[config.mk]
export PLATFORM = asap7
export DESIGN_NAME = aurora_hls_nfc_arbiter
export DESIGN_NICKNAME = d
export VERILOG_FILES = /design/src/rtl/aurora_hls_nfc_pkg.sv /design/src/rtl/aurora_hls_nfc_req_latch.sv /design/src/rtl/aurora_hls_nfc_arbiter.sv
export SDC_FILE = /design/constraint.sdc
export NUM_CORES = 1
export LEC_CHECK = 0
export BUFFER_PORTS_ARGS = -buffer_cell BUFx2_ASAP7_75t_R
export CORE_UTILIZATION = 55
export CORNER = BC
export DETAILED_ROUTE_END_ITERATION = 16
export PLACE_DENSITY_LB_ADDON = 0.12
export SYNTH_ARGS = -nofsm -noshare
export SYNTH_HDL_FRONTEND = slang
export SYNTH_SLANG_ARGS = --single-unit
[constraint.sdc]
# times in ps, capacitances in fF
create_clock -name clk -period 285 [get_ports clk]
set_input_delay 14.25 -clock clk [delete_from_list [all_inputs] [get_ports clk]]
set_output_delay 14.25 -clock clk [all_outputs]
set_load 5 [all_outputs]
[src/rtl/aurora_hls_nfc_pkg.sv]
// Shared constants, FSM state encoding and helpers for the NFC arbiter.
package aurora_hls_nfc_pkg;

   localparam logic [15:0] NFC_XOFF = 16'hFFFF;
   localparam logic [15:0] NFC_XON  = 16'h0000;

   typedef enum logic [1:0] {
      RUN       = 2'd0,
      SEND_XOFF = 2'd1,
      HOLD      = 2'd2,
      SEND_XON  = 2'd3
   } nfc_state_e;

   // Increment that sticks at max_value instead of wrapping.
   // Callers cast their counter up to 64 bits and the result back down.
   function automatic logic [63:0] sat_inc(input logic [63:0] value,
                                           input logic [63:0] max_value);
      return (value == max_value) ? value : value + 64'd1;
   endfunction

endpackage

[src/rtl/aurora_hls_nfc_req_latch.sv]
// Per-requester pause wish with set/clear hysteresis: set on programmable-full,
// cleared on programmable-empty, held in between. Full dominates empty.
module aurora_hls_nfc_req_latch
   import aurora_hls_nfc_pkg::*;
(
   input  logic clk,
   input  logic rst,
   input  logic prog_full_i,
   input  logic prog_empty_i,
   output logic pause_o
);

   logic pause_q;
   logic pause_d;

   // Next pause wish: full sets, empty (without full) clears, else hold.
   always_comb begin
      pause_d = pause_q;
      if (prog_full_i) begin
         pause_d = 1'b1;
      end else if (prog_empty_i) begin
         pause_d = 1'b0;
      end
   end

   // Pause wish register.
   always_ff @(posedge clk) begin
      if (rst) begin
         pause_q <= 1'b0;
      end else begin
         pause_q <= pause_d;
      end
   end

   assign pause_o = pause_q;

endmodule

[src/rtl/aurora_hls_nfc_arbiter.sv]
// Merges per-requester FIFO pause wishes and a software force-pause into one
// link pause state and sequences XOFF/XON messages onto the Aurora NFC port,
// spacing messages by MIN_GAP cycles and keeping saturating statistics.
module aurora_hls_nfc_arbiter
   import aurora_hls_nfc_pkg::*;
#(
   parameter int NUM_REQ = 4,
   parameter int MIN_GAP = 8,
   parameter int CNT_W   = 32
) (
   input  logic               clk,
   input  logic               rst,
   input  logic [NUM_REQ-1:0] req_prog_full,
   input  logic [NUM_REQ-1:0] req_prog_empty,
   input  logic               force_pause,
   output logic               s_axi_nfc_tvalid,
   output logic [15:0]        s_axi_nfc_tdata,
   input  logic               s_axi_nfc_tready,
   output logic               paused,
   output logic [NUM_REQ-1:0] paused_mask,
   output logic [CNT_W-1:0]   xoff_count,
   output logic [CNT_W-1:0]   xon_count,
   output logic [CNT_W-1:0]   paused_cycles
);

   localparam int GAP_W = (MIN_GAP > 0) ? $clog2(MIN_GAP + 1) : 1;
   localparam logic [GAP_W-1:0] GAP_LOAD = GAP_W'(MIN_GAP);
   localparam logic [CNT_W-1:0] CNT_MAX  = '1;

   nfc_state_e         state_q, state_d;
   logic [GAP_W-1:0]   gap_q, gap_d;
   logic               tvalid_q, tvalid_d;
   logic [15:0]        tdata_q, tdata_d;
   logic               paused_q, paused_d;
   logic [CNT_W-1:0]   xoff_count_q, xoff_count_d;
   logic [CNT_W-1:0]   xon_count_q, xon_count_d;
   logic [CNT_W-1:0]   paused_cycles_q, paused_cycles_d;
   logic [NUM_REQ-1:0] mask;
   logic               want_pause;
   logic               xoff_accept;
   logic               xon_accept;

   // One hysteresis latch per requester.
   generate
      for (genvar gi = 0; gi < NUM_REQ; gi++) begin : g_req
         aurora_hls_nfc_req_latch u_latch (
            .clk          (clk),
            .rst          (rst),
            .prog_full_i  (req_prog_full[gi]),
            .prog_empty_i (req_prog_empty[gi]),
            .pause_o      (mask[gi])
         );
      end
   endgenerate

   assign want_pause  = (|mask) | force_pause;
   assign xoff_accept = (state_q == SEND_XOFF) && s_axi_nfc_tready;
   assign xon_accept  = (state_q == SEND_XON) && s_axi_nfc_tready;

   // Next state: sends are only left on acceptance; new decisions wait for the gap.
   always_comb begin
      state_d = state_q;
      unique case (state_q)
         RUN:       if (want_pause && gap_q == '0) state_d = SEND_XOFF;
         SEND_XOFF: if (s_axi_nfc_tready) state_d = HOLD;
         HOLD:      if (!want_pause && gap_q == '0) state_d = SEND_XON;
         SEND_XON:  if (s_axi_nfc_tready) state_d = RUN;
         default:   state_d = RUN;
      endcase
   end

   // Registered outputs decoded from the next state, plus gap and statistics.
   always_comb begin
      tvalid_d        = (state_d == SEND_XOFF) || (state_d == SEND_XON);
      tdata_d         = (state_d == SEND_XOFF) ? NFC_XOFF : NFC_XON;
      paused_d        = (state_d == HOLD) || (state_d == SEND_XON);
      gap_d           = gap_q;
      xoff_count_d    = xoff_count_q;
      xon_count_d     = xon_count_q;
      paused_cycles_d = paused_cycles_q;
      if (xoff_accept || xon_accept) begin
         gap_d = GAP_LOAD;
      end else if (gap_q != '0) begin
         gap_d = gap_q - GAP_W'(1);
      end
      if (xoff_accept) xoff_count_d = CNT_W'(sat_inc(64'(xoff_count_q), 64'(CNT_MAX)));
      if (xon_accept)  xon_count_d  = CNT_W'(sat_inc(64'(xon_count_q), 64'(CNT_MAX)));
      if (paused_q)    paused_cycles_d = CNT_W'(sat_inc(64'(paused_cycles_q), 64'(CNT_MAX)));
   end

   // State, output and counter registers.
   always_ff @(posedge clk) begin
      if (rst) begin
         state_q         <= RUN;
         gap_q           <= '0;
         tvalid_q        <= 1'b0;
         tdata_q         <= NFC_XON;
         paused_q        <= 1'b0;
         xoff_count_q    <= '0;
         xon_count_q     <= '0;
         paused_cycles_q <= '0;
      end else begin
         state_q         <= state_d;
         gap_q           <= gap_d;
         tvalid_q        <= tvalid_d;
         tdata_q         <= tdata_d;
         paused_q        <= paused_d;
         xoff_count_q    <= xoff_count_d;
         xon_count_q     <= xon_count_d;
         paused_cycles_q <= paused_cycles_d;
      end
   end

   assign s_axi_nfc_tvalid = tvalid_q;
   assign s_axi_nfc_tdata  = tdata_q;
   assign paused           = paused_q;
   assign paused_mask      = mask;
   assign xoff_count       = xoff_count_q;
   assign xon_count        = xon_count_q;
   assign paused_cycles    = paused_cycles_q;

endmodule

[asap7_excerpts/config.mk]
# Some lines of asap7/config.mk
# A value set with ?= is a default, which the design's own settings replace.
export DONT_USE_CELLS          = *x1p*_ASAP7* *xp*_ASAP7*
export DONT_USE_CELLS          += SDF* ICG*
export PLACE_DENSITY ?= 0.60
export MIN_ROUTING_LAYER       ?= M2
export MIN_CLK_ROUTING_LAYER   ?= M4
export MAX_ROUTING_LAYER       ?= M7
[asap7_excerpts/tech.lef]
# Some lines of asap7/lef/asap7_tech_1x_201209.lef
LAYER M1
  TYPE ROUTING ;
  DIRECTION VERTICAL ;
  PITCH 0.036 ;
  WIDTH 0.018 ;
END M1
LAYER M2
  TYPE ROUTING ;
  DIRECTION HORIZONTAL ;
  WIDTH 0.018 ;
  PITCH 0.045 0.036 ;
END M2
LAYER M3
  TYPE ROUTING ;
  DIRECTION VERTICAL ;
  PITCH 0.036 ;
  WIDTH 0.018 ;
END M3
LAYER M4
  TYPE ROUTING ;
  DIRECTION HORIZONTAL ;
  PITCH 0.048 ;
  WIDTH 0.024 ;
END M4
LAYER M5
  TYPE ROUTING ;
  DIRECTION VERTICAL ;
  PITCH 0.048 ;
  WIDTH 0.024 ;
END M5
LAYER M6
  TYPE ROUTING ;
  DIRECTION HORIZONTAL ;
  PITCH 0.064 ;
  WIDTH 0.032 ;
END M6
LAYER M7
  TYPE ROUTING ;
  DIRECTION VERTICAL ;
  PITCH 0.064 ;
  WIDTH 0.032 ;
  TYPE ROUTING ;
  DIRECTION VERTICAL ;
END M7
# Some lines of asap7/lef/asap7sc7p5t_28_R_1x_220121a.lef
SITE asap7sc7p5t
  CLASS CORE ;
  SIZE 0.054 BY 0.270 ;
END asap7sc7p5t
[asap7_excerpts/setRC.tcl]
# Some lines of asap7/setRC.tcl
# kohm/um and fF/um, for estimates until the routed wires are extracted.
set_layer_rc -layer M2 -resistance 4.62311E-02 -capacitance 1.84542E-01
set_layer_rc -layer M3 -resistance 3.63251E-02 -capacitance 1.53955E-01
set_layer_rc -layer M4 -resistance 2.03083E-02 -capacitance 1.89434E-01
set_layer_rc -layer M5 -resistance 1.93005E-02 -capacitance 1.71593E-01
set_layer_rc -layer M6 -resistance 1.18619E-02 -capacitance 1.76146E-01
set_layer_rc -layer M7 -resistance 1.25311E-02 -capacitance 1.47030E-01
set_wire_rc -signal -resistance 3.23151E-02 -capacitance 1.73323E-01
set_wire_rc -clock -resistance 5.13971E-02 -capacitance 1.44549E-01
[asap7_excerpts/cells.lib]
/* An excerpt, not the whole library; the values are those that the flow read. Cells: for some kinds
   of gate, the type with the most total area after synthesis. Some cells of the worst setup path
   after synthesis are included. Some of that path's arcs have their delay table, with only the
   index points near the path's slews and loads. Further tables are examples, with their first few
   index points only. All files have the units and conditions of the first. Other cells, attributes
   and tables are omitted. */
/* asap7/lib/NLDM/asap7sc7p5t_INVBUF_RVT_FF_nldm_220122.lib.gz */
library (asap7sc7p5t_INVBUF_RVT_FF_nldm_211120) {
  delay_model : table_lookup;
  capacitive_load_unit (1,ff);
  leakage_power_unit : "1pW";
  time_unit : "1ps";
  voltage_unit : "1V";
  input_threshold_pct_fall : 50;
  input_threshold_pct_rise : 50;
  nom_temperature : 0;
  nom_voltage : 0.77;
  output_threshold_pct_fall : 50;
  output_threshold_pct_rise : 50;
  slew_lower_threshold_pct_fall : 10;
  slew_lower_threshold_pct_rise : 10;
  slew_upper_threshold_pct_fall : 90;
  slew_upper_threshold_pct_rise : 90;
  operating_conditions (PVT_0P77V_0C) {
    process : 1;
    temperature : 0;
    voltage : 0.77;
  }
  cell (INVx1_ASAP7_75t_R) {
    area : 0.04374;
    leakage_power () {
      value : 32.6162;
    }
    pin (Y) {
      direction : output;
      function : "!A";
    }
    pin (A) {
      direction : input;
      capacitance : 0.683716;
      rise_capacitance : 0.683678;
      fall_capacitance : 0.683716;
    }
  }
}
/* asap7/lib/NLDM/asap7sc7p5t_SIMPLE_RVT_FF_nldm_211120.lib.gz */
library (asap7sc7p5t_SIMPLE_RVT_FF_nldm_250407) {
  lu_table_template (delay_template_7x7) {
    variable_1 : input_net_transition;
    variable_2 : total_output_net_capacitance;
  }
  cell (AND2x2_ASAP7_75t_R) {
    area : 0.08748;
    pin (Y) {
      direction : output;
      function : "(A * B)";
      timing () {
        related_pin : "B";
        timing_sense : positive_unate;
        timing_type : combinational;
        cell_rise (delay_template_7x7) {
          index_1 ("5, 10");
          index_2 ("1.44, 2.88");
          values ( \
            "14.5526, 17.064", \
            "16.0074, 18.5079" \
          );
        }
      }
    }
    pin (A) {
      direction : input;
      capacitance : 0.565527;
      rise_capacitance : 0.565527;
      fall_capacitance : 0.554236;
    }
    pin (B) {
      direction : input;
      capacitance : 0.577011;
      rise_capacitance : 0.576139;
      fall_capacitance : 0.577011;
    }
  }
  cell (AND3x1_ASAP7_75t_R) {
    area : 0.08748;
    cell_leakage_power : 64.4823;
    leakage_power () {
      value : 64.4823;
    }
    pin (Y) {
      direction : output;
      function : "(A * B * C)";
    }
    pin (A) {
      direction : input;
      capacitance : 0.653322;
      rise_capacitance : 0.652422;
      fall_capacitance : 0.653322;
    }
    pin (B) {
      direction : input;
      capacitance : 0.612447;
      rise_capacitance : 0.612447;
      fall_capacitance : 0.601276;
    }
    pin (C) {
      direction : input;
      capacitance : 0.645417;
      rise_capacitance : 0.645417;
      fall_capacitance : 0.633478;
    }
  }
  cell (OR3x1_ASAP7_75t_R) {
    area : 0.08748;
    cell_leakage_power : 72.8067;
    leakage_power () {
      value : 72.8067;
    }
    pin (Y) {
      direction : output;
      function : "(A) + (B) + (C)";
      timing () {
        related_pin : "B";
        timing_sense : positive_unate;
        timing_type : combinational;
        cell_fall (delay_template_7x7) {
          index_1 ("5, 10, 20");
          index_2 ("1.44, 2.88");
          values ( \
            "21.7814, 26.0397", \
            "22.8326, 27.0857", \
            "25.0305, 29.2927" \
          );
        }
      }
    }
    pin (A) {
      direction : input;
      capacitance : 0.653695;
      rise_capacitance : 0.653695;
      fall_capacitance : 0.652467;
    }
    pin (B) {
      direction : input;
      capacitance : 0.613187;
      rise_capacitance : 0.60146;
      fall_capacitance : 0.613187;
    }
    pin (C) {
      direction : input;
      capacitance : 0.646268;
      rise_capacitance : 0.633163;
      fall_capacitance : 0.646268;
    }
  }
  cell (XNOR2x2_ASAP7_75t_R) {
    area : 0.16038;
    cell_leakage_power : 154.365;
    leakage_power () {
      value : 154.365;
    }
    pin (Y) {
      direction : output;
      function : "(A * B) + (!A * !B)";
      timing () {
        related_pin : "B";
        timing_sense : non_unate;
        timing_type : combinational;
        cell_rise (delay_template_7x7) {
          index_1 ("5, 10, 20, 40");
          index_2 ("1.44, 2.88");
          values ( \
            "20.2804, 22.5535", \
            "21.748, 24.0141", \
            "24.3823, 26.647", \
            "27.984, 30.251" \
          );
        }
      }
    }
    pin (A) {
      direction : input;
      capacitance : 1.08224;
      rise_capacitance : 1.07583;
      fall_capacitance : 1.08224;
    }
    pin (B) {
      direction : input;
      capacitance : 1.01434;
      rise_capacitance : 1.01434;
      fall_capacitance : 0.918217;
    }
  }
}
/* asap7/lib/NLDM/asap7sc7p5t_SEQ_RVT_FF_nldm_220123.lib */
library (asap7sc7p5t_SEQ_RVT_FF_nldm_220123) {
  lu_table_template (delay_template_7x7) {
    variable_1 : input_net_transition;
    variable_2 : total_output_net_capacitance;
  }
  power_lut_template (passive_power_template_7x1) {
    variable_1 : input_transition_time;
  }
  cell (DFFHQNx1_ASAP7_75t_R) {
    area : 0.2916;
    leakage_power () {
      value : 150.698;
    }
    pin (QN) {
      direction : output;
      function : "IQN";
      timing () {
        related_pin : "CLK";
        timing_sense : non_unate;
        timing_type : rising_edge;
        cell_fall (delay_template_7x7) {
          index_1 ("5, 10, 20");
          index_2 ("1.44, 2.88, 5.76");
          values ( \
            "35.789, 41.5655, 50.4255", \
            "37.3171, 43.095, 51.954", \
            "40.0331, 45.8049, 54.6668" \
          );
        }
      }
    }
    pin (CLK) {
      direction : input;
      capacitance : 0.52201;
      rise_capacitance : 0.517449;
      fall_capacitance : 0.52201;
      internal_power () {
        when : "(!D * !QN)";
        fall_power (passive_power_template_7x1) {
          index_1 ("5, 10, 20");
          values ( \
            "0.729938, 0.724046, 0.718802" \
          );
        }
      }
    }
    pin (D) {
      direction : input;
      capacitance : 0.62135;
      rise_capacitance : 0.62135;
      fall_capacitance : 0.619256;
    }
    ff (IQN,IQNN) {
      clocked_on : "CLK";
      next_state : "!D";
    }
  }
}
# ---- Word level (Yosys, flattened, before mapping)
# Index checks and enable logic that the tools add are counted.
dict set report totals {
  register_bits 124
  wordCells 67
}
dict set report classes {
  bitwise 4
  n_eq_ne 9
  reduce_logical 21
  muxes 16
  n_addsub 4
}
# op n
set ops {}
lappend ops {{adder 32 x 1 -> 32 bit (second input constant)} 3}
lappend ops {{== test 32 bit (second input constant)} 3}
lappend ops {{two-way mux 16 bit} 1}
lappend ops {{nonzero test 2 bit} 5}
lappend ops {{== test 2 bit (second input constant)} 4}
lappend ops {{two-way mux 1 bit} 8}
lappend ops {{two-way mux 2 bit} 4}
lappend ops {{two-way mux 4 bit} 2}
lappend ops {{one-hot mux 2 bit (4 select lines)} 1}
lappend ops {{AND reduction 2 bit} 3}
lappend ops {{== test 2 x 1 -> 1 bit (second input constant)} 2}
lappend ops {{logical AND 1 bit} 4}
lappend ops {{zero test 4 bit} 1}
lappend ops {{nonzero test 4 bit} 1}
lappend ops {{OR reduction 4 bit} 1}
lappend ops {{subtractor 4 x 1 -> 4 bit (second input constant)} 1}
lappend ops {{logical OR 1 bit} 3}
lappend ops {{NOT 1 bit} 3}
lappend ops {{zero test 2 bit} 1}
lappend ops {{OR reduction 2 bit} 1}
lappend ops {{zero test 1 bit} 1}
lappend ops {{bitwise OR 1 bit} 1}

# ---- Depth between registers and ports, before layout
dict set report depth {
  depth_word 8
  ltp_mapped 8
}

# ---- By module
# Synthesis repeated with hierarchy kept, for this count alone.
dict set report unflattened {
  hier_cells 675
  area_unflattened_um2 83.850
}
# module n_inst cells_per_inst area_per_inst_um2 seq_area_each_um2
set modules_own_cells {}
lappend modules_own_cells {aurora_hls_nfc_arbiter 1 655 81.575 30.035}
lappend modules_own_cells {aurora_hls_nfc_req_latch 4 5 0.569 0.292}

# ---- Worst setup path after synthesis
# OpenSTA, ideal clock, no wires.
dict set report synth_timing {
  path_type {reg-to-reg}
  from {reg xon_count_q[4], in the netlist xon_count[4]}
  to {reg xon_count_q[29], in the netlist xon_count[29]}
  stages_incl_launch_ff 7
  path_buffers 0
  required_time_ps 270.0
  arrival_time_ps 224.6
  setup_slack_ps 45.4
  cell_sequence {DFFHQNx1 > OR5x1 > OR4x2 > OR3x2 > OR3x1 > XNOR2x2 > AND2x2}
}
dict set report synth_via {
  elab_chain_len 3
  elab_cells_between_ends 4
  cone_classes {add/sub (1); eq/ne (1); bitwise (1); reduce/logical (1)}
}
# element line
set synth_lines {}
lappend synth_lines {{from (decl)} aurora_hls_nfc_arbiter.sv:36} ;# logic [CNT_W-1:0] xon_count_q, xon_count_d;
lappend synth_lines {{from (signal assigned)} aurora_hls_nfc_arbiter.sv:109} ;# xon_count_q <= xon_count_d;
lappend synth_lines {{parallel branches: the longest is 3 deep, another holds adder 32 x 1 -> 32 bit} n/a}
# Several ways; the timed one is not identified.
# A chain may end at the register's enable or synchronous reset.

# ---- Worst setup path in the final report
dict set report layout_timing {
  from {reg xon_count_q[4], in the netlist xon_count[4]}
  to {reg xon_count_q[28], in the netlist xon_count[28]}
}
# The elaborated chain is that of the path after synthesis.

# ---- Use of the excerpt's cells after synthesis
# cell n total_area_um2
set synth_cells_by_type {}
lappend synth_cells_by_type {DFFHQNx1 107 31.201}
lappend synth_cells_by_type {XNOR2x2 31 4.972}
lappend synth_cells_by_type {INVx1 110 4.811}
lappend synth_cells_by_type {OR3x1 55 4.811}
lappend synth_cells_by_type {AND3x1 45 3.937}
lappend synth_cells_by_type {AND2x2 36 3.149}
lappend synth_cells_by_type {{other types (23)} 256 26.594}
lappend synth_cells_by_type {total 640 79.476}

# ---- Cell delays on the worst setup path before layout
# OpenSTA, ideal clock, no wires.
dict set report synth_launch {
  path_type {reg-to-reg}
  launch_clk_at_ps 0.0
}
# cell arc edges in_slew_ps fanout load_cap_fF arc_delay_ps
set synth_path_arcs {}
lappend synth_path_arcs {DFFHQNx1 {CLK to QN} {rise to fall} 0.0 4 3.71 42.6}
lappend synth_path_arcs {OR5x1 {E to Y} {fall to fall} 28.6 4 4.05 46.6}
lappend synth_path_arcs {OR4x2 {B to Y} {fall to fall} 28.3 7 5.24 42.4}
lappend synth_path_arcs {OR3x2 {A to Y} {fall to fall} 22.1 7 4.71 33.3}
lappend synth_path_arcs {OR3x1 {B to Y} {fall to fall} 18.5 2 1.52 24.9}
lappend synth_path_arcs {XNOR2x2 {B to Y} {fall to rise} 12.6 1 0.58 21.1}
lappend synth_path_arcs {AND2x2 {B to Y} {rise to rise} 7.0 1 0.62 13.7}
dict set report synth_path_end {
  arrival_time_ps 224.6
  required_time_ps 270.0
  setup_slack_ps 45.4
}

==> impl_metrics.json <==
{
  "status": "complete, no violations",
  "yosysTopAreaCell": "DFFHQNx1",
  "post_drt_wl_per_cell_um": 1.81,
  "slew_violations": 0,
  "final_area_sq_um": 92.4,
  "cap_violations": 0,
  "synth.distinct_cells": 29,
  "grt_use_m2": 0.209,
  "cts_tree": "built",
  "yosysWarnings": 1,
  "htreeDepth": 3,
  "crit_required_ps": 326,
  "diodes": 0,
  "grt_use_m3": 0.201,
  "drt-pass1-iter-count": 4,
  "endpoint_kind": "flop",
  "grt_overflow": 0,
  "post_cts_resized": 0,
  "clkTransAtPathRegs_ps": 22,
  "ctsLongestPathBuffers": 2,
  "dr_total_vias": 5970,
  "finalNetCount": 778,
  "skew_ps": 3.80,
  "use_m4": 0.0323,
  "cts.sinks": 107,
  "post-cts-setup-buffer-count": 0,
  "relSlewSlack": 0.549,
  "ff2ff_path_depth": 6,
  "io_pins": 130,
  "routed_wl_mm": 1.56,
  "start_util": 0.558,
  "hp-start": "req_prog_empty[0]",
  "final_hold_viol_count": 0,
  "grt.total_usage": 0.0981,
  "drc": 0,
  "grt_max_degree": 87,
  "insertion_delay_ps": 50,
  "fp.dieW_um": 14.0,
  "post-dp-hpwl_mm": 1.16,
  "min_to": "g_req[0].u_latch.pause_o$_SDFFE_PP0P_",
  "syn_area_per_cell_sq_um": 0.124,
  "synth_top_area_frac": 0.393,
  "period_minus_slack_ps": 251,
  "ys_seq_area_frac": 0.393,
  "grt_setup_unrepaired": "false",
  "final.fill_count": 791,
  "fmax_mhz": 3980,
  "rrSetupSlack_ps": 34,
  "path_class": "reg -> reg",
  "synth_seq_cells": 107,
  "core_area_sq_um": 142,
  "post-route-util": 0.649,
  "timing.hold.ws_ps": 5.24,
  "dieArea_sq_um": 197,
  "syn-num-nets": 652,
  "min_path_cells": 5,
  "layout-drive-gt1-share": 0.370,
  "first_iter_violations": 130,
  "netlist_instances": 640,
  "vdd_drop_max_mv": 3.68,
  "hold_class": "in -> reg",
  "start_kind": "flop",
  "power_leakage_nw": 57.2,
  "grt_busiest_layer": "M2",
  "r2r-start": "xon_count[4]$_SDFFE_PP0P_",
  "die_h_um": 14.0,
  "worstReg2RegEnd": "xon_count[28]$_SDFFE_PP0P_",
  "grt_pass1_wl_mm": 2.56,
  "async_flop_share": 0,
  "place_congestion": 0.555,
  "ys_top_cells_by_count": "110 x INVx1, 107 x DFFHQNx1, 55 x OR3x1",
  "worstPathArrival_ps": 292,
  "viasPerCell": 6.95,
  "grt_pass1_vias": 5805,
  "power.density_nw_per_um2": 12400,
  "seqCellArea_sq_um": 31.2,
  "area_delta_synth_final_pct": 16.3,
  "synthesis.area_sq_um": 79.5,
  "numPortBuffers": 129,
  "num_rows": 44,
  "numCtsBuffers": 9,
  "cts_root_buf": "BUFx4",
  "min_period_over_period": 0.882,
  "synth_most_common_cell": "INVx1",
  "drtAntennaViolNets": 0,
  "netlist_top_cells_area": "DFFHQNx1 39%, XNOR2x2 6.3%, INVx1 6.1%",
  "setup_tns_ps": 0,
  "synth_top_flop_cell": "DFFHQNx1",
  "worst-path-max-fanout": 7,
  "multi_input_area_sq_um": 40.7,
  "setup_viol_count_final": 0,
  "postPlaceCellArea_sq_um": 89.2,
  "tightestPinTransition_ps": 144
}
==> cells by family after synthesis <==
group	synth area share
flops	0.393
xor+xnor	0.0626
compound gates	0.105
buf+inv	0.0956
simple gates	0.344
==> what timing repair did <==
item	4_1_cts	5_1_grt
setup endpoints to repair	0	0
endpoints found under the hold margin	8	0
hold buffers	19	0
==> layer usage <==
metal / wire [um] / up-vias
M1: - / 2391
M6: 0 / 0
M3: 752 / 332
M7: 0 / -
M2: 581 / 3164
M5: 67 / 0
M4: 154 / 83
==> worst max-delay path: stages, from the launching register on <==
cell and delay [ps]:
DFFHQNx1 49, OR5x1 49, OR4x2 45, OR3x2 35, OR4x1 33, NAND2x1 9
AND3x1 19
==> cells in the final DEF, fill, tap and decap left out, types with 12 or more instances in the layout <==
master,count
OR4x1,44
OR3x1,55
NOR2x1,21
OR5x1,19
OAI21x1,21
NAND2x1,20
AND3x1,45
XNOR2x2,31
OR2x2,23
AND2x2,36
NOR3x1,12
INVx1,109
OA21x2,12
DFFHQNx1,107
BUFx2,151
==> state kept, by name, summed over array words and instances (netlist names) <==
name	flops
xoff_count	32
s_axi_nfc_tdata	1
g_req.u_latch.pause_o	4
state_q	2
xon_count	32
gap_q	4
paused_cycles	32
==> per-stage QoR <==
step | instances | total power, mW | worst slack [ps]
after CTS | 859 | 1.15 | 34.9
final | 859 | 1.14 | 33.6
after global routing | 859 | 1.17 | 30.1
after detailed placement | 824 | 0.828 | 34.8
after floorplan | 640 | 0.804 | 45.4
after global placement | 824 | 0.826 | 36.7
==> worst max path at each step <==
stage,end,slack (ps),start,cells past startpoint
4_1_cts,xon_count[19]$_SDFFE_PP0P_,35,xon_count[4]$_SDFFE_PP0P_,6
5_1_grt,xon_count[28]$_SDFFE_PP0P_,30,xon_count[4]$_SDFFE_PP0P_,6
6_report,xon_count[28]$_SDFFE_PP0P_,34,xon_count[4]$_SDFFE_PP0P_,6
3_5_place_dp,xon_count[29]$_SDFFE_PP0P_,35,xon_count[4]$_SDFFE_PP0P_,6
3_3_place_gp,xon_count[29]$_SDFFE_PP0P_,37,xon_count[4]$_SDFFE_PP0P_,6
2_1_floorplan,xon_count[29]$_SDFFE_PP0P_,45,xon_count[4]$_SDFFE_PP0P_,6
==> power by group <==
group	total, mW	switching (mW)	leakage, nW	internal, mW
clock	0.334	0.180	1.45	0.153
sequential	0.606	0.0184	17.6	0.588
combinational	0.204	0.123	38.1	0.0805
total	1.14	0.322	57.2	0.821
==> area by class of cell <==
cell class                      instances  share of cell area
Tap cell                               88              0.0278
Timing Repair Buffer                  153               0.122
Clock buffer                           16              0.0199
Sequential cell                       107               0.338
Inverter                              110              0.0522
Multi-Input combinational cell        385               0.440
No activity file was read; power rests on OpenSTA's default activity.
